[config.mk]
export PLATFORM = asap7
export DESIGN_NAME = twos_comp_decoder_flat
export DESIGN_NICKNAME = d
export VERILOG_FILES = /design/src/rtl/twos_comp_decoder_if.sv /design/src/rtl/twos_comp_decoder.sv /design/src/flat_wrapper.sv
export SDC_FILE = /design/constraint.sdc
export NUM_CORES = 1
export LEC_CHECK = 0
export BUFFER_PORTS_ARGS = -buffer_cell BUFx2_ASAP7_75t_R
export CAP_MARGIN = 30
export CORE_MARGIN = 1.5
export CORE_UTILIZATION = 54
export CORNER = TC
export DETAILED_ROUTE_END_ITERATION = 16
export MAX_ROUTING_LAYER = M5
export PLACE_DENSITY = 0.77
export SLEW_MARGIN = 20
export SYNTH_ARGS = -nofsm -noshare
export SYNTH_HDL_FRONTEND = slang
export SYNTH_SLANG_ARGS = --single-unit
[constraint.sdc]
# times in ps, capacitances in fF
create_clock -name clk -period 745 [get_ports clk]
set_input_delay 223.5 -clock clk [delete_from_list [all_inputs] [get_ports clk]]
set_output_delay 223.5 -clock clk [all_outputs]
set_load 1 [all_outputs]
[src/rtl/twos_comp_decoder_if.sv]
// ============================================================================
// twos_comp_decoder_if
// Valid/ready handshake bundle for the two's-complement to sign-magnitude
// decoder: one word in, one sign/magnitude result out.
// Revision: 1.0
// ============================================================================
`default_nettype none

interface twos_comp_decoder_if #(
  parameter int WIDTH = 9
);
  logic             in_valid;
  logic             in_ready;
  logic [WIDTH-1:0] A;
  logic             out_valid;
  logic             out_ready;
  logic             sign;
  logic [WIDTH-1:0] mag;
  logic             is_min;

  modport master (
    output in_valid, A, out_ready,
    input  in_ready, out_valid, sign, mag, is_min
  );

  modport slave (
    input  in_valid, A, out_ready,
    output in_ready, out_valid, sign, mag, is_min
  );
endinterface

`default_nettype wire

[src/rtl/twos_comp_decoder.sv]
// ============================================================================
// twos_comp_decoder
// Bit-serial, LSB-first conversion of a two's-complement word into sign plus
// unsigned magnitude, with constant WIDTH-cycle latency.
// Revision: 1.0
// ============================================================================
`default_nettype none

module twos_comp_decoder #(
  parameter int WIDTH = 9
) (
  input  logic                 clk,
  input  logic                 rst,
  twos_comp_decoder_if.slave   bus
);

  localparam int             CW       = (WIDTH > 1) ? $clog2(WIDTH) : 1;
  localparam logic [CW-1:0]  LAST     = CW'(WIDTH - 1);
  localparam logic [WIDTH-1:0] MIN_WORD = {1'b1, {(WIDTH-1){1'b0}}};

  typedef enum logic [1:0] {
    IDLE  = 2'd0,
    SHIFT = 2'd1,
    DONE  = 2'd2
  } state_t;

  state_t           state_q, state_d;
  logic [WIDTH-1:0] sh_q, sh_d;
  logic             sign_q, sign_d;
  logic [CW-1:0]    cnt_q, cnt_d;
  logic             seen_q, seen_d;
  logic [WIDTH-1:0] mag_q, mag_d;
  logic             is_min_q, is_min_d;
  logic             bit_in;
  logic             bit_out;

  always_ff @(posedge clk or posedge rst) begin
    if (rst) begin
      state_q  <= IDLE;
      sh_q     <= '0;
      sign_q   <= 1'b0;
      cnt_q    <= '0;
      seen_q   <= 1'b0;
      mag_q    <= '0;
      is_min_q <= 1'b0;
    end else begin
      state_q  <= state_d;
      sh_q     <= sh_d;
      sign_q   <= sign_d;
      cnt_q    <= cnt_d;
      seen_q   <= seen_d;
      mag_q    <= mag_d;
      is_min_q <= is_min_d;
    end
  end

  always_comb begin
    state_d  = state_q;
    sh_d     = sh_q;
    sign_d   = sign_q;
    cnt_d    = cnt_q;
    seen_d   = seen_q;
    mag_d    = mag_q;
    is_min_d = is_min_q;
    bit_in   = 1'b0;
    bit_out  = 1'b0;

    case (state_q)
      IDLE: begin
        if (bus.in_valid) begin
          state_d  = SHIFT;
          sh_d     = bus.A;
          sign_d   = bus.A[WIDTH-1];
          cnt_d    = '0;
          seen_d   = 1'b0;
          mag_d    = '0;
          is_min_d = 1'b0;
        end
      end

      SHIFT: begin
        // Negation: copy bits up to and including the first 1, invert the rest.
        bit_in         = sh_q[cnt_q];
        bit_out        = (sign_q && seen_q) ? ~bit_in : bit_in;
        mag_d[cnt_q]   = bit_out;
        seen_d         = seen_q | bit_in;
        if (cnt_q == LAST) begin
          state_d  = DONE;
          cnt_d    = '0;
          is_min_d = sign_q && (sh_q == MIN_WORD);
        end else begin
          cnt_d = cnt_q + 1'b1;
        end
      end

      DONE: begin
        if (bus.out_ready) begin
          state_d = IDLE;
        end
      end

      default: begin
        state_d = IDLE;
      end
    endcase
  end

  assign bus.in_ready  = (state_q == IDLE);
  assign bus.out_valid = (state_q == DONE);
  assign bus.sign      = sign_q;
  assign bus.mag       = mag_q;
  assign bus.is_min    = is_min_q;

endmodule

`default_nettype wire
[src/flat_wrapper.sv]
// flat-port wrapper written by rule: the top's interface ports become plain ports
module twos_comp_decoder_flat 
#(
  parameter int WIDTH = 9
)
  (clk, rst, bus_in_valid, bus_A, bus_out_ready, bus_in_ready, bus_out_valid, bus_sign, bus_mag, bus_is_min);
  twos_comp_decoder_if #(.WIDTH(WIDTH)) bus_i ();
  input  logic clk;
  input  logic rst;
  input wire logic [$bits(bus_i.in_valid)-1:0] bus_in_valid;
  input wire logic [$bits(bus_i.A)-1:0] bus_A;
  input wire logic [$bits(bus_i.out_ready)-1:0] bus_out_ready;
  output wire logic [$bits(bus_i.in_ready)-1:0] bus_in_ready;
  output wire logic [$bits(bus_i.out_valid)-1:0] bus_out_valid;
  output wire logic [$bits(bus_i.sign)-1:0] bus_sign;
  output wire logic [$bits(bus_i.mag)-1:0] bus_mag;
  output wire logic [$bits(bus_i.is_min)-1:0] bus_is_min;
  assign bus_i.in_valid = bus_in_valid;
  assign bus_i.A = bus_A;
  assign bus_i.out_ready = bus_out_ready;
  assign bus_in_ready = bus_i.in_ready;
  assign bus_out_valid = bus_i.out_valid;
  assign bus_sign = bus_i.sign;
  assign bus_mag = bus_i.mag;
  assign bus_is_min = bus_i.is_min;
  twos_comp_decoder #(.WIDTH(WIDTH)) u_core (.clk(clk), .rst(rst), .bus(bus_i));
endmodule
==> impl_metrics.yaml, run 1 <==
run_status:
  status: "completed"
routing:
  via_per_inst: 6.30
  postRouteAntennaNets: 0
  drcViolationCount: 0
  firstDrtPassIters: 4
  wl_um: 433
  drt_iter0_drc: 30
  wl_per_cell_um: 1.61
  num_vias: 1696
floorplan:
  rows: 24
  initial_core_util: 0.552
  dieArea_um2: 92.3
  ioPinCount: 26
  die_x_um: 9.61
  core_area_um2: 42.7
  die_y_um: 9.61
clock_network:
  clkTransAtPathRegs_ps: 44
  clock_latency_ps: 51
  cts_resized: 0
  cts_root_buf: "BUFx2"
  cts.sinks: 26
  htree_levels: 1
  cts_setup_buffers: 0
  clk_path_buf_depth: 2
  cts_buffers: 3
  cts_tree: "done"
  holdBufCountCts: 0
global_routing:
  grt_max_degree: 27
  gr-total-overflow: 0
  track_usage: 0.0772
  grt_pass1_wl_um: 699
  grt_pass1_vias: 1616
synthesis:
  syn_area_per_cell_um2: 0.135
  yosysSeqAreaShare: 0.418
  synth_cell_types: 26
  yosys-top-cells-area: "DFFASRHQNx1 42%, AND3x1 7.1%, NAND2x1 5.6%"
  synth_top_area_frac: 0.418
  postSynthCellCount: 175
  ys.warnings.count: 1
  yosys.area.top_type: "DFFASRHQNx1"
  syn_area_um2: 23.6
  synth-seq-cells: 26
worst_setup_path:
  cp-end-kind: "output port"
  slowest_stage: "DFFASRHQNx1"
  start_kind: "flop"
  crit_path_cell_trace: "AND2x2 -> BUFx2"
  worstPathMaxFanout: 10
  cp.arrival_ps: 213
  max_stage_delay_ps: 99
  required_ps: 522
  crit_type: "reg2out"
timing:
  slew_headroom: 0.322
  finalCritPeriodShare: 0.586
  rsz0062_at_grt: "no"
  clock_skew_ps: 4.36
  setup_viol: 0
  worstMarginPinSlew_ps: 217
  period_minus_slack_ps: 437
  slew_violations: 0
  finalSetupTns_ps: 0
  fmax_ghz: 2.29
  hold_viol_final: 0
power_and_ir_drop:
  power_frac_comb: 0.556
  ir_drop_v: 0.00148
  p_sw_uw: 102
  leakagePower_nw: 18.7
  p_per_area_nw_per_um2: 8600
  p_clk_frac: 0.090
  internal_power_uw: 134
  p_sw_frac: 0.434
  seq_power_share: 0.354
placement:
  portBuffers: 25
  gp_congestion: 0.545
  placed_area_um2: 27.1
  dpl.hpwl_um: 340
  dp.cells: 265
flow_run:
  drv_cap: 0
cells_and_area:
  n_antenna_cell: 0
  drive_gt1_frac: 0.290
  syn_to_final_growth_pct: 16.6
  nets: 235
  post-route-util: 0.643
  final_common_cell: "BUFx2"
  final_cells: 269
  layout_common_cells: "28 x BUFx2, 26 x DFFASRHQNx1, 26 x TIEHIx1, 19 x AND3x1, 18 x INVx1"
  fin_area_um2: 27.5
worst_hold_path:
  worstHoldPathType: "reg2reg"
==> kinds of logic after synthesis <==
kind of cell	synth area share
other cells	0.00186
buf+inv	0.0749
simple gates	0.336
flops	0.418
compound gates	0.169
==> registers in the layout, indices dropped and copies added (netlist names) <==
name	cells
u_core.seen_q	1
u_core.bus.sign	1
u_core.cnt_q	4
u_core.bus.mag	9
u_core.bus.is_min	1
u_core.sh_q	8
u_core.state_q	2
==> metal layers <==
metal / GRT usage / wire length (um) / vias to the layer above
M1: - / - / 667
M6: - / 0 / 0
M2: 0.130 / 160 / 901
M3: 0.122 / 219 / 111
M7: - / 0 / -
M5: 0.0235 / 22 / 0
M4: 0.0122 / 31 / 17
==> worst max-delay path: cells and delay by family, from the launching register on <==
kind | cells | cell delay [ps]
flip-flops | 1 | 99
AND/OR/NAND/NOR | 1 | 41
buffers and inverters | 1 | 21
==> Yosys cell counts (all sizes together) <==
| cell | instances |
|---|---|
| OA211 | 2 |
| OAI21 | 3 |
| TIEHI | 1 |
| OR4 | 1 |
| OR2 | 6 |
| AOI21 | 2 |
| INV | 20 |
| BUF | 8 |
| NOR2 | 6 |
| OR3 | 9 |
| OAI22 | 1 |
| DFFASRHQN | 26 |
| AOI22 | 2 |
| AND5 | 1 |
| NOR3 | 5 |
| AO32 | 2 |
| AO22 | 1 |
| AOI211 | 2 |
| AO21 | 9 |
| AND4 | 10 |
| AND2 | 12 |
| OA21 | 12 |
| AND3 | 19 |
| NAND2 | 15 |
==> path summary, 6_finish.rpt <==
path                                        start           endpoint  slack [ps]  cells after the start
max in group asynchronous                     rst  u_core.bus.mag[3]         489                      2
min in group asynchronous                     rst     u_core.sh_q[4]         221                      2
worst min-delay path                u_core.seen_q      u_core.seen_q          60                      1
worst max register to register    u_core.cnt_q[1]  u_core.bus.mag[8]         427                      5
worst min register to register      u_core.seen_q      u_core.seen_q          60                      1
worst max-delay path            u_core.state_q[1]       bus_in_ready         308                      2
==> area by class of cell <==
type | count | area [um^2]
fill | 257 | 15.2
multi-input combinational | 120 | 11.9
sequential | 26 | 9.86
timing repair buffer | 25 | 1.82
tap | 48 | 1.40
tie | 26 | 1.14
inverter | 20 | 0.962
clock buffer | 4 | 0.394
==> through the flow <==
step                      power [mW]  worst slack, ps  hold WS, ps
after global routing           0.245              303         62.7
after floorplan                0.200              385         58.4
after global placement         0.214              343         61.1
after CTS                      0.237              310         59.9
final                          0.236              308         59.9
after detailed placement       0.216              340         61.8
==> power groups by stage <==
stage | Clock, mW | Combinational [mW] | Sequential, mW
after floorplan | 0 | 0.124 | 0.0763
after global placement | 0 | 0.129 | 0.0847
after detailed placement | 0 | 0.131 | 0.0853
after CTS | 0.0216 | 0.131 | 0.0837
after global routing | 0.0225 | 0.138 | 0.0850
final | 0.0212 | 0.131 | 0.0837
Power figures use the tool's default switching activity.
==> run 2, diff against run 1 <==
==> constraint.sdc (replaced) <==
# times in ps, capacitances in fF
create_clock -name clk -period 410 [get_ports clk]
set_input_delay 123 -clock clk [delete_from_list [all_inputs] [get_ports clk]]
set_output_delay 123 -clock clk [all_outputs]
set_load 1 [all_outputs]
==> impl_metrics.yaml, run 2 (same netlist as run 1, synthesis figures left out) <==
run_status:
  status: "completed"
cells_and_area:
  final_cells: 269
  syn_to_final_growth_pct: 16.2
  n_antenna_cell: 0
  layout_common_cells: "28 x BUFx2, 26 x DFFASRHQNx1, 26 x TIEHIx1, 19 x AND3x1, 18 x INVx1"
  largest_reg_flops: 9
  nets: 235
  drive_gt1_frac: 0.290
  fin_area_um2: 27.4
  final_common_cell: "BUFx2"
global_routing:
  gr-total-overflow: 0
  track_usage: 0.0799
  grt_pass1_vias: 1627
  grt_pass1_wl_um: 724
  grt_max_degree: 27
routing:
  m2_length_um: 162
  wl_m3_um: 230
  wl_um: 442
  dr_wl_m4_um: 32
  drt_iter0_drc: 48
  drcViolationCount: 0
  wl_per_cell_um: 1.64
  postRouteAntennaNets: 0
  via_per_inst: 6.25
  firstDrtPassIters: 3
  num_vias: 1680
clock_network:
  cts_buffers: 3
  clock_latency_ps: 53
  clk_path_buf_depth: 2
  cts_setup_buffers: 0
  cts.sinks: 26
  cts_resized: 0
  holdBufCountCts: 0
  htree_levels: 1
  cts_root_buf: "BUFx2"
  clkTransAtPathRegs_ps: 48
  cts_tree: "done"
worst_setup_path:
  crit_type: "reg2out"
  worstPathMaxFanout: 10
  r2r_cells: 5
  start_kind: "flop"
  r2r-start: "u_core.cnt_q[1]"
  required_ps: 287
  rrSetupSlack_ps: 100
  cp-end-kind: "output port"
  r2r_end: "u_core.bus.mag[8]"
  cp.arrival_ps: 217
timing:
  worstMarginPinSlew_ps: 219
  fmax_ghz: 2.94
  rsz0062_at_grt: "no"
  finalSetupTns_ps: 0
  clock_skew_ps: 6.05
  finalCritPeriodShare: 0.830
  setup_viol: 0
  period_minus_slack_ps: 340
  hold_ws_ps: 59.8
  hold_viol_final: 0
  slew_headroom: 0.317
  slew_violations: 0
power_and_ir_drop:
  p_per_area_nw_per_um2: 15500
  ir_drop_v: 0.00287
  leakagePower_nw: 18.5
flow_run:
  drv_cap: 0
floorplan:
  core_area_um2: 42.7
  dieArea_um2: 92.3
  die_y_um: 9.61
  rows: 24
  ioPinCount: 26
  die_x_um: 9.61
  initial_core_util: 0.552
worst_hold_path:
  holdPathEnd: "u_core.seen_q"
  worstHoldPathType: "reg2reg"
  hold_depth: 1
  hold_start: "u_core.seen_q"
placement:
  dp.cells: 265
  gp_congestion: 0.570
  dpl.hpwl_um: 349
  placed_area_um2: 27.1
  portBuffers: 25
## run 2: cell types whose count changed in the layout (fill, tap and decap cells not counted), sizes merged
cell	before	now
BUF	29	28
INV	20	21
## run 2: how the worst max path moves through the flow
stage                                   end  slack, ps               from
after floorplan           u_core.bus.mag[2]        151       bus_in_valid
after global placement    u_core.bus.mag[7]        108       bus_in_valid
after detailed placement  u_core.bus.is_min        101       bus_in_valid
after CTS                      bus_in_ready         72  u_core.state_q[1]
after global routing           bus_in_ready         64  u_core.state_q[1]
final                          bus_in_ready         70  u_core.state_q[1]
## run 2: power breakdown
part	internal [mW]	switching, mW	total [mW]
clock network	0.00869	0.0237	0.0324
logic	0.114	0.125	0.239
registers	0.113	0.0392	0.152
total	0.236	0.188	0.423
## run 2: stage by stage
| step | util | power [mW] | setup WS [ps] |
|---|---|---|---|
| finish | 0.641 | 0.423 | 69.5 |
| CTS | 0.641 | 0.424 | 71.9 |
| global placement | 0.634 | 0.389 | 108 |
| floorplan | - | 0.364 | 151 |
| detailed placement | 0.634 | 0.394 | 101 |
| global route | 0.641 | 0.442 | 64.2 |
## run 2: layout make-up
| cell class | count | area [um^2] |
|---|---|---|
| clock buffer | 3 | 0.219 |
| clock inverter | 1 | 0.0729 |
| fill | 239 | 15.3 |
| inverter | 20 | 0.962 |
| multi-input combinational | 120 | 11.9 |
| sequential | 26 | 9.86 |
| tap | 48 | 1.40 |
| tie | 26 | 1.14 |
| timing repair buffer | 25 | 1.82 |
## run 2: per-layer routing
metal,share of wire,global-route usage,vias to the layer above
M2,0.37,0.132,896
M5,0.036,0.0184,0
M3,0.52,0.131,98
M7,0,-,-
M6,0,-,0
M1,-,-,667
M4,0.072,0.0150,19
## run 2: worst max-delay path, cell delays in order, from the launching register on
cell,delay (ps)
DFFASRHQNx1,101
AND2x2,41
BUFx2,21
==> run 3, diff against run 2 <==
--- a/config.mk
+++ b/config.mk
@@ -8,11 +8,11 @@
 export BUFFER_PORTS_ARGS = -buffer_cell BUFx2_ASAP7_75t_R
 export CAP_MARGIN = 30
 export CORE_MARGIN = 1.5
-export CORE_UTILIZATION = 54
+export CORE_UTILIZATION = 52
 export CORNER = TC
 export DETAILED_ROUTE_END_ITERATION = 16
 export MAX_ROUTING_LAYER = M5
-export PLACE_DENSITY = 0.77
+export PLACE_DENSITY = 0.78
 export SLEW_MARGIN = 20
 export SYNTH_ARGS = -nofsm -noshare
 export SYNTH_HDL_FRONTEND = slang
==> constraint.sdc (replaced) <==
# times in ps, capacitances in fF
create_clock -name clk -period 290 [get_ports clk]
set_input_delay 87 -clock clk [delete_from_list [all_inputs] [get_ports clk]]
set_output_delay 87 -clock clk [all_outputs]
set_load 1 [all_outputs]
==> impl_metrics.yaml, run 3 (same netlist as run 1, synthesis figures left out) <==
clock_network:
  cts.sinks: 26
  cts_tree: "done"
  clkTransAtPathRegs_ps: 44
  cts_root_buf: "BUFx2"
  cts_buffers: 3
  htree_levels: 1
  clock_latency_ps: 51
  clk_path_buf_depth: 2
timing:
  finalCritPeriodShare: 0.937
  hold_viol_final: 0
  worstMarginPinSlew_ps: 117
  fmax_ghz: 3.68
  setup_viol: 0
  slew_violations: 0
  period_minus_slack_ps: 272
  clock_skew_ps: 4.81
  slew_headroom: 0.635
  finalSetupTns_ps: 0
  rsz0062_at_grt: "no"
cells_and_area:
  fin_area_um2: 28.2
  layout_common_cells: "28 x BUFx2, 26 x DFFASRHQNx1, 26 x TIEHIx1, 19 x AND3x1, 17 x INVx1"
  nets: 243
  largest_reg_flops: 9
  syn_to_final_growth_pct: 19.6
  final_common_cell: "BUFx2"
  drive_gt1_frac: 0.319
  n_antenna_cell: 0
worst_setup_path:
  worstPathMaxFanout: 5
  required_ps: 203
  start_kind: "flop"
  slowest_stage: "DFFASRHQNx1"
  cp.arrival_ps: 185
  path_delay_family: "flip-flops"
  crit_buf_inv: 2
  crit_type: "reg2out"
  crit_path_cell_trace: "INVx1 -> BUFx2"
  cp-end-kind: "output port"
  max_stage_delay_ps: 85
routing:
  wl_m3_um: 204
  dr_wl_m4_um: 30
  wl_um: 413
  postRouteAntennaNets: 0
  drcViolationCount: 0
  num_vias: 1691
  wl_per_cell_um: 1.49
  firstDrtPassIters: 3
  via_per_inst: 6.10
  m2_length_um: 164
  drt_iter0_drc: 37
floorplan:
  dieArea_um2: 94.7
  die_x_um: 9.73
  rows: 24
  core_area_um2: 43.4
  initial_core_util: 0.543
  die_y_um: 9.73
  ioPinCount: 26
flow_run:
  drv_cap: 0
global_routing:
  gr-total-overflow: 0
  track_usage: 0.0698
  grt_max_degree: 27
  grt_pass1_wl_um: 685
  grt_pass1_vias: 1513
placement:
  dpl.hpwl_um: 329
  gp_congestion: 0.544
  portBuffers: 25
  placed_area_um2: 27.6
worst_hold_path:
  worstHoldPathType: "in2reg"
power_and_ir_drop:
  ir_drop_v: 0.00495
  p_per_area_nw_per_um2: 21900
  leakagePower_nw: 19.8
run_status:
  status: "completed"
run 3: final cells by class:
class / count / area, um^2
Fill cell: 260 / 15.2
Multi-Input combinational cell: 120 / 11.9
Sequential cell: 26 / 9.86
Timing Repair Buffer: 33 / 2.52
Tap cell: 48 / 1.40
Tie cell: 26 / 1.14
Inverter: 20 / 0.977
Clock buffer: 4 / 0.394
run 3: what timing repair did:
| action | 4_1_cts | 5_1_grt |
|---|---|---|
| setup endpoints to repair | 2 | 1 |
| hold buffers | 0 | 0 |
| pin swaps | 0 | 0 |
| setup buffers | 1 | 1 |
| resized for setup | 1 | 0 |
| endpoints found under the hold margin | 0 | 0 |
run 3: where the power goes:
part	internal (mW)	total, mW	switching (mW)
sequential	0.160	0.205	0.0452
clock	0.0223	0.0537	0.0313
combinational	0.174	0.360	0.186
run 3: stage by stage:
| step | hold WS (ps) | setup WS (ps) | utilization | std cells | power [mW] |
|---|---|---|---|---|---|
| 4_1_cts | 48.6 | 7.23 | 0.648 | 276 | 0.619 |
| 6_report | 49.3 | 18.4 | 0.650 | 277 | 0.618 |
| 5_1_grt | 45.9 | 9.08 | 0.650 | 277 | 0.643 |
| 3_5_place_dp | 63.6 | 28.1 | 0.636 | 271 | 0.566 |
| 3_3_place_gp | 63.0 | 32.7 | 0.636 | 271 | 0.564 |
| 2_1_floorplan | 58.4 | 42.4 | - | 200 | 0.515 |
run 3: path summary, 6_finish.rpt:
kind                                      start           endpoint  slack, ps  cells past startpoint
worst max-delay path            u_core.bus.sign           bus_sign         18                      2
worst min-delay path                   bus_A[3]     u_core.sh_q[3]         49                      2
worst max register to register  u_core.cnt_q[2]  u_core.bus.is_min         27                      6
worst min register to register    u_core.seen_q      u_core.seen_q         62                      1
max in group asynchronous                   rst  u_core.bus.mag[1]        206                      3
min in group asynchronous                   rst     u_core.sh_q[4]         57                      3
run 3: metal layers:
layer,GRT usage,part of all wire,vias to the layer above
M6,-,0,0
M2,0.118,0.40,913
M7,-,0,-
M4,0.0134,0.073,16
M3,0.110,0.49,79
M5,0.0187,0.034,0
M1,-,-,683
run 3: worst register-to-register path: stages (launching register included):
cell and delay (ps):
DFFASRHQNx1 98, INVx4 18, OR4x2 48, BUFx3 25
OR2x2 28, NAND2x1 11, AO21x1 21
